==> config.mk <==
export PLATFORM = ihp-sg13g2
export DESIGN_NAME = imem_loader
export DESIGN_NICKNAME = d
export VERILOG_FILES = /design/src/rtl/imem_loader_pkg.sv /design/src/rtl/byte_packer.sv /design/src/rtl/imem_loader.sv
export SDC_FILE = /design/constraint.sdc
export NUM_CORES = 1
export LEC_CHECK = 0
export ABC_CLOCK_PERIOD_IN_PS = 2350
export BUFFER_PORTS_ARGS = -buffer_cell sg13g2_buf_4
export CAP_MARGIN = 15
export CELL_PAD_IN_SITES_DETAIL_PLACEMENT = 1
export CELL_PAD_IN_SITES_GLOBAL_PLACEMENT = 2
export CORE_MARGIN = 35
export CORE_UTILIZATION = 39
export DETAILED_ROUTE_END_ITERATION = 16
export GPL_TIMING_DRIVEN = 0
export PLACE_DENSITY_LB_ADDON = 0.2
export SYNTH_ARGS = -nofsm -noshare
export SYNTH_HDL_FRONTEND = slang
export SYNTH_SLANG_ARGS = --single-unit
==> constraint.sdc <==
create_clock -name clk -period 2.35 [get_ports clk]
set_clock_uncertainty 0.05 [all_clocks]
set_input_delay 0.47 -clock clk [delete_from_list [all_inputs] [get_ports clk]]
set_output_delay 0.47 -clock clk [all_outputs]
set_load 0.01 [all_outputs]
==> src/rtl/imem_loader_pkg.sv <==
// Shared constants and state encoding for the instruction-memory loader.
package imem_loader_pkg;

  localparam int unsigned STATE_W        = 3;
  localparam int unsigned BYTE_W         = 8;
  localparam int unsigned WORD_W         = 32;
  localparam int unsigned LANE_W         = 2;
  localparam int unsigned CHK_W          = 8;
  localparam int unsigned BYTES_PER_WORD = 4;
  localparam int unsigned HDR_BYTES      = 2;

  localparam logic [2:0] ST_IDLE  = 3'd0;
  localparam logic [2:0] ST_HDR0  = 3'd1;
  localparam logic [2:0] ST_HDR1  = 3'd2;
  localparam logic [2:0] ST_DATA  = 3'd3;
  localparam logic [2:0] ST_WRITE = 3'd4;
  localparam logic [2:0] ST_CHK   = 3'd5;
  localparam logic [2:0] ST_DONE  = 3'd6;
  localparam logic [2:0] ST_ERROR = 3'd7;

  // States in which a byte may be taken from the source.
  function automatic logic is_rx_state(input logic [STATE_W-1:0] s);
    return (s == ST_HDR0) || (s == ST_HDR1) || (s == ST_DATA) || (s == ST_CHK);
  endfunction

  function automatic logic is_busy_state(input logic [STATE_W-1:0] s);
    return is_rx_state(s) || (s == ST_WRITE);
  endfunction

endpackage

==> src/rtl/byte_packer.sv <==
// Packs accepted bytes into a little-endian word; first byte lands in [7:0].
module byte_packer
  import imem_loader_pkg::*;
(
  input  logic              clk,
  input  logic              Reset,
  input  logic              clr,
  input  logic              push,
  input  logic [BYTE_W-1:0] byte_in,
  output logic [WORD_W-1:0] word_c,
  output logic              word_full_c
);

  logic [LANE_W-1:0] lane_q, lane_d;
  logic [WORD_W-1:0] word_q, word_d;

  // Shifting right means the byte pushed on lane 3 ends up in [31:24].
  always_comb begin
    word_c      = {byte_in, word_q[WORD_W-1:BYTE_W]};
    word_full_c = push && (lane_q == LANE_W'(BYTES_PER_WORD - 1));
    lane_d      = lane_q;
    word_d      = word_q;
    if (clr) begin
      lane_d = '0;
      word_d = '0;
    end else if (push) begin
      lane_d = lane_q + LANE_W'(1);
      word_d = word_c;
    end
  end

  always_ff @(posedge clk) begin
    if (Reset) begin
      lane_q <= '0;
      word_q <= '0;
    end else begin
      lane_q <= lane_d;
      word_q <= word_d;
    end
  end

endmodule

==> src/rtl/imem_loader.sv <==
// Framed byte-stream loader for instruction memory; holds the core in reset
// until a checksum-verified image has been written from address 0.
module imem_loader
  import imem_loader_pkg::*;
#(
  parameter int unsigned ADDR_W    = 10,
  parameter int unsigned MAX_WORDS = 256
) (
  input  logic              clk,
  input  logic              Reset,
  input  logic              start,
  input  logic [BYTE_W-1:0] rx_data,
  input  logic              rx_valid,
  output logic              rx_ready,
  output logic              imem_WE,
  output logic [ADDR_W-1:0] imem_A,
  output logic [WORD_W-1:0] imem_WD,
  output logic              core_reset,
  output logic              busy,
  output logic              done,
  output logic              error
);

  localparam int unsigned WIDX_W = ADDR_W - 2;
  localparam logic [15:0] MAX_N  = 16'(MAX_WORDS);

  logic [STATE_W-1:0] state_q, state_d;
  logic [15:0]        n_q, n_d;
  logic [WIDX_W-1:0]  widx_q, widx_d;
  logic [CHK_W-1:0]   chk_q, chk_d;
  logic               rx_ready_q, rx_ready_d;
  logic               imem_we_q, imem_we_d;
  logic [ADDR_W-1:0]  imem_a_q, imem_a_d;
  logic [WORD_W-1:0]  imem_wd_q, imem_wd_d;
  logic               core_reset_q, core_reset_d;
  logic               busy_q, busy_d;
  logic               done_q, done_d;
  logic               error_q, error_d;

  logic              accept_c;
  logic [15:0]       n_full_c;
  logic              last_word_c;
  logic              pk_clr, pk_push;
  logic [WORD_W-1:0] pk_word_c;
  logic              pk_full_c;

  assign accept_c    = rx_valid && rx_ready_q;
  assign n_full_c    = {rx_data, n_q[7:0]};
  assign last_word_c = (16'(widx_q) == (n_q - 16'd1));

  byte_packer u_packer (
    .clk        (clk),
    .Reset      (Reset),
    .clr        (pk_clr),
    .push       (pk_push),
    .byte_in    (rx_data),
    .word_c     (pk_word_c),
    .word_full_c(pk_full_c)
  );

  // Next-state, datapath and registered-output decode.
  always_comb begin
    state_d   = state_q;
    n_d       = n_q;
    widx_d    = widx_q;
    chk_d     = chk_q;
    imem_a_d  = imem_a_q;
    imem_wd_d = imem_wd_q;
    pk_clr    = 1'b0;
    pk_push   = 1'b0;

    case (state_q)
      ST_IDLE, ST_DONE, ST_ERROR: begin
        if (start) begin
          state_d = ST_HDR0;
          n_d     = '0;
          widx_d  = '0;
          chk_d   = '0;
          pk_clr  = 1'b1;
        end
      end
      ST_HDR0: begin
        if (accept_c) begin
          n_d[7:0] = rx_data;
          state_d  = ST_HDR1;
        end
      end
      ST_HDR1: begin
        if (accept_c) begin
          n_d     = n_full_c;
          state_d = ((n_full_c == 16'd0) || (n_full_c > MAX_N)) ? ST_ERROR : ST_DATA;
        end
      end
      ST_DATA: begin
        if (accept_c) begin
          pk_push = 1'b1;
          chk_d   = chk_q + rx_data;
          if (pk_full_c) begin
            state_d   = ST_WRITE;
            imem_a_d  = {widx_q, 2'b00};
            imem_wd_d = pk_word_c;
          end
        end
      end
      ST_WRITE: begin
        // Index stops at N-1 so the address never wraps.
        if (last_word_c) begin
          state_d = ST_CHK;
        end else begin
          widx_d  = widx_q + WIDX_W'(1);
          state_d = ST_DATA;
        end
      end
      ST_CHK: begin
        if (accept_c) begin
          state_d = (rx_data == chk_q) ? ST_DONE : ST_ERROR;
        end
      end
      default: state_d = ST_IDLE;
    endcase

    rx_ready_d   = is_rx_state(state_d);
    imem_we_d    = (state_d == ST_WRITE);
    busy_d       = is_busy_state(state_d);
    done_d       = (state_d == ST_DONE);
    error_d      = (state_d == ST_ERROR);
    core_reset_d = (state_d != ST_DONE);
  end

  always_ff @(posedge clk) begin
    if (Reset) begin
      state_q      <= ST_IDLE;
      n_q          <= '0;
      widx_q       <= '0;
      chk_q        <= '0;
      rx_ready_q   <= 1'b0;
      imem_we_q    <= 1'b0;
      imem_a_q     <= '0;
      imem_wd_q    <= '0;
      core_reset_q <= 1'b1;
      busy_q       <= 1'b0;
      done_q       <= 1'b0;
      error_q      <= 1'b0;
    end else begin
      state_q      <= state_d;
      n_q          <= n_d;
      widx_q       <= widx_d;
      chk_q        <= chk_d;
      rx_ready_q   <= rx_ready_d;
      imem_we_q    <= imem_we_d;
      imem_a_q     <= imem_a_d;
      imem_wd_q    <= imem_wd_d;
      core_reset_q <= core_reset_d;
      busy_q       <= busy_d;
      done_q       <= done_d;
      error_q      <= error_d;
    end
  end

  assign rx_ready   = rx_ready_q;
  assign imem_WE    = imem_we_q;
  assign imem_A     = imem_a_q;
  assign imem_WD    = imem_wd_q;
  assign core_reset = core_reset_q;
  assign busy       = busy_q;
  assign done       = done_q;
  assign error      = error_q;

endmodule

==> results.json, run 1 <==
{
  "fin_setup_tns_ns": 0,
  "numCtsBuffers": 17,
  "synth.top_cell.area_share_pct": 51.5,
  "setup_viol": 0,
  "clkTransAtPathRegs_ns": 0.03,
  "violations": "fanout limit",
  "grt_usage_pct": 6.05,
  "clkPwrFrac_pct": 36.4,
  "place_ws_ns": 0.115,
  "switchingPower_mw": 0.696,
  "period_share_pct": 86.6,
  "vias_per_cell": 5.64,
  "clock_path_buffers": 2,
  "cp.arrival_ns": 2.16,
  "tap_cells": 0,
  "place_inst": 858,
  "num_rows": 41,
  "syn_inst": 662,
  "end_kind": "register",
  "combPwrFrac_pct": 5.5,
  "fanout_violations": 1,
  "diodes": 0,
  "hold_buffers": 0,
  "worst_slack_ns": 0.316,
  "required_ns": 2.47,
  "fin_cells": 881,
  "die_h_um": 231,
  "area_delta_synth_final_pct": 25.3,
  "drc": 0,
  "ys.warnings.count": 1,
  "yosys.area.top_type": "dfrbpq_1",
  "outcome": "finished with violations",
  "swShare_pct": 16.2,
  "routabilityCongestion": 0.501,
  "slowest_delay_ns": 0.30,
  "p_total_mw": 4.29,
  "finalCriticalPeriod_ns": 2.03,
  "critPathLaunchType": "register",
  "ant_nets": 0,
  "overflow": 0,
  "vias": 4967,
  "cts_max_level": 4,
  "hold_viol_final": 0,
  "syn-mean-instance-area_um2": 15.4,
  "clk_latency_ns": 0.30,
  "wirelength_mm": 24.5,
  "fp.dieArea_um2": 53600,
  "ir_worst_vdd_mv": 5.67,
  "synthTopCellsByArea": "dfrbpq_1, nand2_1, a21oi_1",
  "synth.distinct_cells": 32,
  "die_x_um": 231,
  "ys_seq_area_share_pct": 51.5,
  "syn_area_um2": 10200,
  "cpMostUsedCell": "buf_4",
  "relSlewSlack_pct": 81.4,
  "layout-drive-gt1-share_pct": 9.53,
  "critical_path_class": "reg -> reg",
  "cts-root-buf": "buf_8",
  "placement.cell_area_um2": 12000,
  "post_drt_wl_per_cell_um": 27.8,
  "hpwl_mm": 19.8,
  "synth-seq-cells": 107,
  "cp_max_fo": 8,
  "cts.sinks": 107,
  "design_area_um2": 12700,
  "cap_violations": 0,
  "fin_nets": 890,
  "io_pins": 60,
  "antenna_found_initial": 0,
  "drt_iter0_drc": 230,
  "max_slew.worst_pin.slew_ns": 0.468,
  "grt_setup_unrepaired": "false",
  "slew_viol_final": 0,
  "grt_pass1_wl_mm": 37.6,
  "dr.pass1.iters": 4,
  "power-per-cell-area_nw_per_um2": 336,
  "crit_chain": "or4_1 -> buf_4 -> xnor2_1 -> and4_1 -> nand4_1 -> a221oi_1 -> o21ai_1 -> buf_4 -> buf_1 -> a21o_1 -> a21oi_2",
  "start_util_pct": 40.7,
  "clock.fmax_ghz": 0.492,
  "seqPwrFrac_pct": 58.1,
  "grt_pass1_vias": 5317,
  "p_int_mw": 3.59,
  "cts_tree": "done",
  "min_path_type": "reg -> reg",
  "io_buffers": 51,
  "grt_max_degree": 17,
  "core_area_um2": 25000,
  "leakage_nw": 741,
  "critPathSlowestCell": "a221oi_1"
}
==> final timing paths <==
check                                          from         end  slack (ns)  cells past startpoint
worst min-delay path            u_packer.word_q[15]  imem_WD[7]        0.25                      2
worst max register to register               n_q[0]   widx_q[5]        0.32                     11
worst max-delay path                         n_q[0]   widx_q[5]        0.32                     11
worst min register to register  u_packer.word_q[15]  imem_WD[7]        0.25                      2
==> stage by stage <==
step                      util (%)  hold WS (ns)
after floorplan                  -         0.223
after global placement        46.8         0.234
after detailed placement      47.9         0.238
after CTS                     51.0         0.247
after global routing          51.0         0.261
final                         51.0         0.246
==> cell type report <==
class,count,area [µm²]
fillers,1742,12200
flip-flops and latches,107,5240
multi-input cells,475,4330
repair buffers,90,1020
tie cells,109,791
clock buffers,17,749
plain buffers,59,484
inverters,19,103
clock inverters,5,27.2
==> registers in the layout, summed over array words and instances (netlist names) <==
signal	flops
imem_WD	32
u_packer.word_q	24
n_q	16
chk_q	8
imem_A	8
widx_q	8
state_q	3
u_packer.lane_q	2
busy	1
core_reset	1
done	1
error	1
imem_WE	1
rx_ready	1
==> per-layer routing <==
metal | vias to the layer above | track usage [%] | wire length (µm)
Metal1 | 2643 | - | -
Metal2 | 2268 | 14.8 | 13200
Metal3 | 56 | 9.86 | 10900
Metal4 | 0 | 0.0236 | 364
Metal5 | - | 0 | 0
==> cells in the final DEF (no fill, tap or decap), drive strengths merged <==
master / count
o21ai: 22
dfrbpq: 107
nor2: 34
and2: 8
nand4: 3
buf: 166
a221oi: 9
a22oi: 3
or3: 6
a21oi: 106
xor2: 10
xnor2: 10
tielo: 2
nand2b: 7
nand2: 164
nor2b: 6
nand3b: 11
a21o: 13
mux2: 1
and3: 4
nor4: 9
and4: 1
tiehi: 107
or4: 5
nand3: 23
nor3: 16
or2: 4
inv: 24
==> power groups by stage <==
stage               clock network [mW]  registers [mW]  logic, mW
detailed placement                   0            2.52      0.233
global route                      1.64            2.49      0.263
CTS                               1.59            2.49      0.234
global placement                     0            2.51      0.214
floorplan                            0            2.51      0.155
finish                            1.56            2.49      0.236
==> logic make-up (layout without fill, tap and decap cells) <==
logic type / count (synthesis) / count (layout) / synth area share, %
AOI/OAI and AO/OA: 153 / 153 / 14.9
DFF: 107 / 107 / 51.5
muxes: 1 / 1 / 0.178
xor gates and xnor gates: 20 / 20 / 2.85
other: 2 / 109 / 0.143
buffers and inverters: 78 / 190 / 5.78
and+or+nand+nor: 301 / 301 / 24.6
==> cell usage after synthesis <==
cell type    n
nand2_1    164
dfrbpq_1   107
a21oi_1    102
buf_1       49
nor2_1      34
nand3_1     23
o21ai_1     22
inv_1       19
nor3_1      16
a21o_1      13
nand3b_1    11
xnor2_1     10
xor2_1      10
a221oi_1     9
nor4_1       9
and2_1       8
buf_4        7
nand2b_1     7
nor2b_1      6
or4_1        5
a21oi_2      4
and3_1       4
or2_1        4
or3_1        4
a22oi_1      3
buf_2        3
nand4_1      3
or3_2        2
and4_1       1
mux2_1       1
tiehi        1
tielo        1
==> timing repair <==
action,4_1_cts,5_1_grt
setup endpoints to repair,0,4
setup buffers,0,1
gates resized for setup,0,0
==> worst max-delay path: cells and delay by family (launching register included) <==
kind                      cells  cell delay, ns
AOI/OAI and AO/OA             4            0.67
xor gates and xnor gates      1            0.08
buffers and inverters         3            0.37
DFF                           1            0.22
and+or+nand+nor               3            0.51
(Power assumes the default switching activity.)
==> run 2, diff against run 1 <==
--- a/config.mk
+++ b/config.mk
@@ -5,13 +5,15 @@
 export SDC_FILE = /design/constraint.sdc
 export NUM_CORES = 1
 export LEC_CHECK = 0
+export ABC_AREA = 1
 export ABC_CLOCK_PERIOD_IN_PS = 2350
-export BUFFER_PORTS_ARGS = -buffer_cell sg13g2_buf_4
+export BUFFER_PORTS_ARGS = -buffer_cell sg13g2_buf_2
 export CAP_MARGIN = 15
 export CELL_PAD_IN_SITES_DETAIL_PLACEMENT = 1
 export CELL_PAD_IN_SITES_GLOBAL_PLACEMENT = 2
+export CORE_ASPECT_RATIO = 1.4
 export CORE_MARGIN = 35
-export CORE_UTILIZATION = 39
+export CORE_UTILIZATION = 38
 export DETAILED_ROUTE_END_ITERATION = 16
 export GPL_TIMING_DRIVEN = 0
 export PLACE_DENSITY_LB_ADDON = 0.2
==> run 2 against run 1 <==
- the run still ends with fanout limit unresolved
- synthesized cell count decreased by 8.2%
- wire length decreased by 13%
- sequential power increased by 9.6%
- via count decreased by 11%
- sequential share of layout area increased by 4.3 points
- largest cell class unchanged
- largest power group unchanged
- highest routed layer is now Metal5
==> results.json, run 2 <==
{
  "drt-metal2-wl_mm": 12.0,
  "period_share_pct": 86.5,
  "critPathLaunchType": "register",
  "io_pins": 60,
  "yosys.area.top_type": "dfrbpq_1",
  "place_ws_ns": 0.118,
  "cts_setup_buffers": 0,
  "cts.sinks": 107,
  "relSlewSlack_pct": 85.9,
  "worst_slack_ns": 0.318,
  "ys_seq_area_share_pct": 56.1,
  "outcome": "finished with violations",
  "leakage_nw": 750,
  "fin_setup_tns_ns": 0,
  "die_x_um": 203,
  "routabilityCongestion": 0.516,
  "critical_path_class": "reg -> reg",
  "area_delta_synth_final_pct": 23.5,
  "hpwl_mm": 17.1,
  "syn_area_um2": 9350,
  "synthTopCellsByArea": "dfrbpq_1, a21oi_1, nor2_1",
  "overflow": 0,
  "die_h_um": 256,
  "synth.cells.most_frequent": "dfrbpq_1, nor2_1, a21oi_1",
  "num_rows": 48,
  "ys.warnings.count": 1,
  "max_slew.worst_pin.slew_ns": 0.353,
  "ir_worst_vdd_mv": 6.94,
  "clock.fmax_ghz": 0.492,
  "route.metal4.wl_um": 429,
  "start_util_pct": 38.9,
  "cp_max_fo": 8,
  "largest_register_ffs": 32,
  "wirelength_mm": 21.4,
  "numCtsBuffers": 17,
  "vias_per_cell": 5.41,
  "finalCriticalPeriod_ns": 2.03,
  "syn-mean-instance-area_um2": 15.4,
  "violations": "fanout limit",
  "post_cts_resize_count": 0,
  "grt_setup_unrepaired": "false",
  "synth-seq-cells": 107,
  "diodes": 0,
  "fanout_violations": 1,
  "clkTransAtPathRegs_ns": 0.03,
  "layout_common_cells": "dfrbpq_1, tiehi, nor2_1, a21oi_1, nand2_1",
  "tap_cells": 0,
  "cp.arrival_ns": 2.16,
  "yosysMostFrequentCell": "dfrbpq_1",
  "clock_path_buffers": 2,
  "required_ns": 2.48,
  "slew_viol_final": 0,
  "dr.pass1.iters": 4,
  "core_area_um2": 24000,
  "hold_buffers": 0,
  "wl_metal3_mm": 8.98,
  "grt_usage_pct": 5.61,
  "grt_pass1_wl_mm": 32.7,
  "clk_latency_ns": 0.30,
  "layout-drive-gt1-share_pct": 9.95,
  "post_drt_wl_per_cell_um": 26.3,
  "synth.distinct_cells": 29,
  "fin_nets": 823,
  "grt_pass1_vias": 4691,
  "power-per-cell-area_nw_per_um2": 443,
  "p_total_mw": 5.12,
  "synth_ff_type": "dfrbpq_1",
  "ant_nets": 0,
  "vias": 4405,
  "min_path_type": "reg -> reg",
  "drc": 0,
  "io_buffers": 49,
  "fp.dieArea_um2": 51800,
  "grt_max_degree": 17,
  "syn_inst": 608,
  "setup_viol": 0,
  "cts-root-buf": "buf_8",
  "synth.top_cell.area_share_pct": 56.1,
  "cts_tree": "done",
  "drt_iter0_drc": 160,
  "cts_max_level": 4,
  "end_kind": "register",
  "hold_viol_final": 0,
  "cap_violations": 0,
  "antenna_found_initial": 0
}
## run 2: power breakdown
part           switching, mW  internal [mW]  total, mW
Combinational          0.557          0.276      0.833
Clock                  0.527           1.03       1.55
Sequential            0.0729           2.66       2.73
## run 2: path summary, 6_finish.rpt
path              cells after the start        start  slack, ns          end
setup / recovery                     20   state_q[1]       0.32         busy
hold / removal                        2  imem_WD[31]       0.23  imem_WD[31]
setup reg to reg                     20   state_q[1]       0.32         busy
hold reg to reg                       2  imem_WD[31]       0.23  imem_WD[31]
## run 2: worst max-delay path, cell delays in order (launching register included)
cell and delay [ns]:
dfrbpq_1 0.23, inv_2 0.06, nor2_2 0.08, nand2_1 0.09, nor2_1 0.07, buf_2 0.08, buf_1 0.17, inv_2 0.13
nor2b_2 0.09, nand2_1 0.06, buf_4 0.10, inv_4 0.05, nor2_1 0.05, nor2_1 0.07, nand3_1 0.08, a21oi_1 0.15
inv_1 0.06, nor2_1 0.07, nor2_1 0.04, nand2_1 0.06, nand2b_1 0.06
## run 2: stage by stage
step / cell area, µm² / util (%) / cells / hold slack [ns]
global route: 11500 / 48.0 / 814 / 0.234
global placement: 10600 / 44.0 / 764 / 0.225
floorplan: 10100 / - / 715 / 0.219
finish: 11500 / 48.0 / 814 / 0.234
detailed placement: 10800 / 44.8 / 792 / 0.229
CTS: 11500 / 48.0 / 814 / 0.238
## run 2: final cells by class
cell class	instances	area, µm²
Inverter	63	354
Clock inverter	5	27.2
Clock buffer	17	749
Timing Repair Buffer	77	648
Sequential cell	107	5240
Multi-Input combinational cell	399	3460
Tie cell	109	791
Fill cell	1724	12500
Buffer	37	279
## run 2: cells by family after synthesis
logic type / share of synthesized area, %
xor gates and xnor gates: 2.64
DFF: 56.1
buffers and inverters: 6.77
other: 0.155
AOI/OAI and AO/OA: 15.2
and+or+nand+nor: 19.2
## run 2: routing by layer
metal / up-vias / share of wire (%) / GRT usage [%]
Metal5: - / 0.089 / 0
Metal2: 1973 / 56 / 14.7
Metal1: 2361 / - / -
Metal4: 2 / 2.0 / 0
Metal3: 69 / 42 / 8.42
==> run 3, diff against run 2 <==
--- a/config.mk
+++ b/config.mk
@@ -13,10 +13,11 @@
 export CELL_PAD_IN_SITES_GLOBAL_PLACEMENT = 2
 export CORE_ASPECT_RATIO = 1.4
 export CORE_MARGIN = 35
-export CORE_UTILIZATION = 38
+export CORE_UTILIZATION = 39
 export DETAILED_ROUTE_END_ITERATION = 16
 export GPL_TIMING_DRIVEN = 0
 export PLACE_DENSITY_LB_ADDON = 0.2
 export SYNTH_ARGS = -nofsm -noshare
 export SYNTH_HDL_FRONTEND = slang
+export SYNTH_HIERARCHICAL = 1
 export SYNTH_SLANG_ARGS = --single-unit
==> run 3 against run 2 <==
- the run still ends with fanout limit unresolved
- worst setup slack got worse by 0.070 ns
- critical path depth decreased by 4
- cell area grew 5.2%
- global-route usage increased by 0.21 points
- maximum frequency fell by 3.3%
==> results.json, run 3 <==
{
  "antenna_found_initial": 0,
  "synth.cells.most_frequent": "nand2_1, dfrbpq_1, a21oi_1",
  "cts-root-buf": "buf_8",
  "post_drt_wl_per_cell_um": 26.4,
  "reg2reg_depth": 16,
  "critPathLaunchType": "register",
  "crit_chain": "inv_1 -> nor2_1 -> nand2_1 -> nor2_2 -> buf_16 -> buf_2 -> nand3_1 -> inv_1 -> inv_1 -> nor2_1 -> buf_1 -> buf_8 -> buf_1 -> buf_2 -> o21ai_1 -> a21oi_1",
  "path_depth": 16,
  "core_area_um2": 24300,
  "slowest_delay_ns": 0.21,
  "cp.arrival_ns": 2.23,
  "vias_per_cell": 5.25,
  "drt_iter0_drc": 205,
  "final_util_pct": 50.0,
  "hold_viol_final": 0,
  "grt_max_degree": 17,
  "synth_mux_area_share_pct": 0,
  "r2r-end": "imem_WD[12]",
  "r2r_slack_ns": 0.25,
  "largest_register_ffs": 32,
  "synth_comb_area_leader": "simple AND/OR/NAND/NOR gates",
  "die_h_um": 258,
  "fp.dieArea_um2": 52600,
  "startpoint": "state_q[1]",
  "wirelength_mm": 22.3,
  "swShare_pct": 22.7,
  "required_ns": 2.48,
  "hold_buffers": 0,
  "yosys.area.top_type": "dfrbpq_1",
  "vias": 4425,
  "reg2reg_from": "state_q[1]",
  "fin_nets": 852,
  "area_delta_synth_final_pct": 23.6,
  "io_buffers": 57,
  "critical_path.top_delay_family": "buffers and inverters",
  "leakage_nw": 739,
  "die_x_um": 204,
  "route.metal4.wl_um": 316,
  "seqPwrFrac_pct": 52.4,
  "clock_path_buffers": 2,
  "synth_xor_area_share_pct": 2.51,
  "cap_violations": 0,
  "syn_inst": 627,
  "hpwl_mm": 17.8,
  "grt_pass1_wl_mm": 34.1,
  "fanout_violations": 1,
  "critPathCapture": "imem_WD[12]",
  "synthTopCellsByArea": "dfrbpq_1, nand2_1, a21oi_1",
  "fin_setup_tns_ns": 0,
  "numCtsBuffers": 17,
  "clk_latency_ns": 0.30,
  "diodes": 0,
  "layout-drive-gt1-share_pct": 16.3,
  "min_path_type": "reg -> reg",
  "syn_area_um2": 9830,
  "ys.warnings.count": 4,
  "combPwrFrac_pct": 17.3,
  "synth.distinct_cells": 30,
  "cts_tree": "done",
  "relSlewSlack_pct": 85.8,
  "cp_num_buf_inv": 9,
  "cp_max_fo": 8,
  "syn-mean-instance-area_um2": 15.7,
  "place_inst": 819,
  "synth-simple-area-share_pct": 17.5,
  "clkTransAtPathRegs_ns": 0.03,
  "synth_ff_type": "dfrbpq_1",
  "io_pins": 60,
  "routabilityCongestion": 0.489,
  "setup_viol": 0,
  "critPathSlowestCell": "dfrbpq_1",
  "slew_viol_final": 0,
  "cts_max_level": 4,
  "p_int_mw": 3.99,
  "dr.pass1.iters": 4,
  "grt_usage_pct": 5.82,
  "layout_common_cells": "nand2_1, dfrbpq_1, tiehi, a21oi_1, inv_1",
  "switchingPower_mw": 1.17,
  "finalCriticalPeriod_ns": 2.10,
  "period_share_pct": 89.4,
  "overflow": 0,
  "ir_worst_vdd_mv": 4.77,
  "end_kind": "register",
  "synth_compound_area_share_pct": 17.0,
  "tap_cells": 0,
  "cts.sinks": 107,
  "power-per-cell-area_nw_per_um2": 425,
  "wl_metal3_mm": 8.25,
  "clock.fmax_ghz": 0.476,
  "yosysMostFrequentCell": "nand2_1",
  "critical_path_class": "reg -> reg",
  "fin_cells": 843,
  "start_util_pct": 40.4,
  "violations": "fanout limit",
  "grt_setup_unrepaired": "false",
  "grt_pass1_vias": 4753,
  "num_rows": 48,
  "clkPwrFrac_pct": 30.3,
  "ant_nets": 0,
  "drc": 0,
  "ys_seq_area_share_pct": 53.3,
  "synth.top_cell.area_share_pct": 53.3,
  "cpMostUsedCell": "inv_1",
  "max_slew.worst_pin.slew_ns": 0.357,
  "drt-metal2-wl_mm": 13.7,
  "final_common_cell": "nand2_1",
  "synth-seq-cells": 107,
  "outcome": "finished with violations"
}
[run 3: cell types whose count changed in the layout (fill, tap and decap cells not counted), sizes merged]
cell	previous run	this run
nor3	27	17
nor4	2	3
buf	131	143
nor2	107	54
nand3	11	12
nand3b	2	3
inv	68	84
nand2	66	115
a221oi	1	0
o21ai	54	61
a21oi	100	108
nand2b	4	2
[run 3: worst min path at each step]
stage          startpoint        end  cells past startpoint  slack (ns)
2_1_floorplan   widx_q[3]  widx_q[3]                      2        0.21
3_3_place_gp    widx_q[3]  widx_q[3]                      2        0.22
3_5_place_dp    widx_q[3]  widx_q[3]                      2        0.22
4_1_cts         widx_q[3]  widx_q[3]                      2        0.23
5_1_grt         widx_q[4]  widx_q[4]                      2        0.26
6_report        widx_q[3]  widx_q[3]                      2        0.23
[run 3: per-stage QoR]
step | setup slack [ns] | hold WS [ns] | area (µm²) | total power [mW]
2_1_floorplan | 0.582 | 0.210 | 10600 | 3.35
3_3_place_gp | 0.0835 | 0.220 | 11100 | 3.54
3_5_place_dp | -0.446 | 0.225 | 11300 | 3.62
4_1_cts | 0.0898 | 0.233 | 12100 | 5.19
5_1_grt | 0.0435 | 0.255 | 12100 | 5.39
6_report | 0.248 | 0.230 | 12100 | 5.16
[run 3: cells by family (layout without fill, tap and decap cells)]
kind of cell | count (synthesis) | after routing
and+or+nand+nor | 214 | 214
AOI/OAI and AO/OA | 169 | 169
buffers and inverters | 117 | 227
DFF | 107 | 107
xor gates and xnor gates | 17 | 17
other | 3 | 109
[run 3: final cells by class]
class                   instances  area [µm²]
plain buffers                  38         472
clock inverters                 5        27.2
flip-flops and latches        107        5240
multi-input cells             400        3630
repair buffers                 88         769
inverters                      79         459
fillers                      1711       12200
tie cells                     109         791
clock buffers                  17         749
[run 3: per-layer routing]
layer | part of all wire, % | vias up | GRT usage, %
Metal5 | 0 | - | 0
Metal4 | 1.4 | 0 | 0.257
Metal3 | 37 | 38 | 7.76
Metal2 | 62 | 1966 | 16.2
Metal1 | - | 2421 | -
[run 3: timing repair]
item / 4_1_cts / 5_1_grt
cloned: 0 / 0
pin swaps: 1 / 2
endpoints found under the hold margin: 0 / 0
setup buffers: 1 / 1
gates resized for setup: 2 / 7
setup endpoints to repair: 34 / 34
[run 3: worst register-to-register path, delay by kind of cell (launching register included)]
| family | cells | stage delay (ns) |
|---|---|---|
| compound gates | 2 | 0.15 |
| buf+inv | 9 | 1.02 |
| flops | 1 | 0.21 |
| simple gates | 5 | 0.54 |
[run 3: power by group through the flow]
stage	clock [mW]	sequential [mW]	combinational, mW
global placement	0	2.72	0.820
floorplan	0	2.71	0.640
CTS	1.59	2.70	0.894
global route	1.66	2.71	1.02
finish	1.56	2.70	0.891
detailed placement	0	2.73	0.887
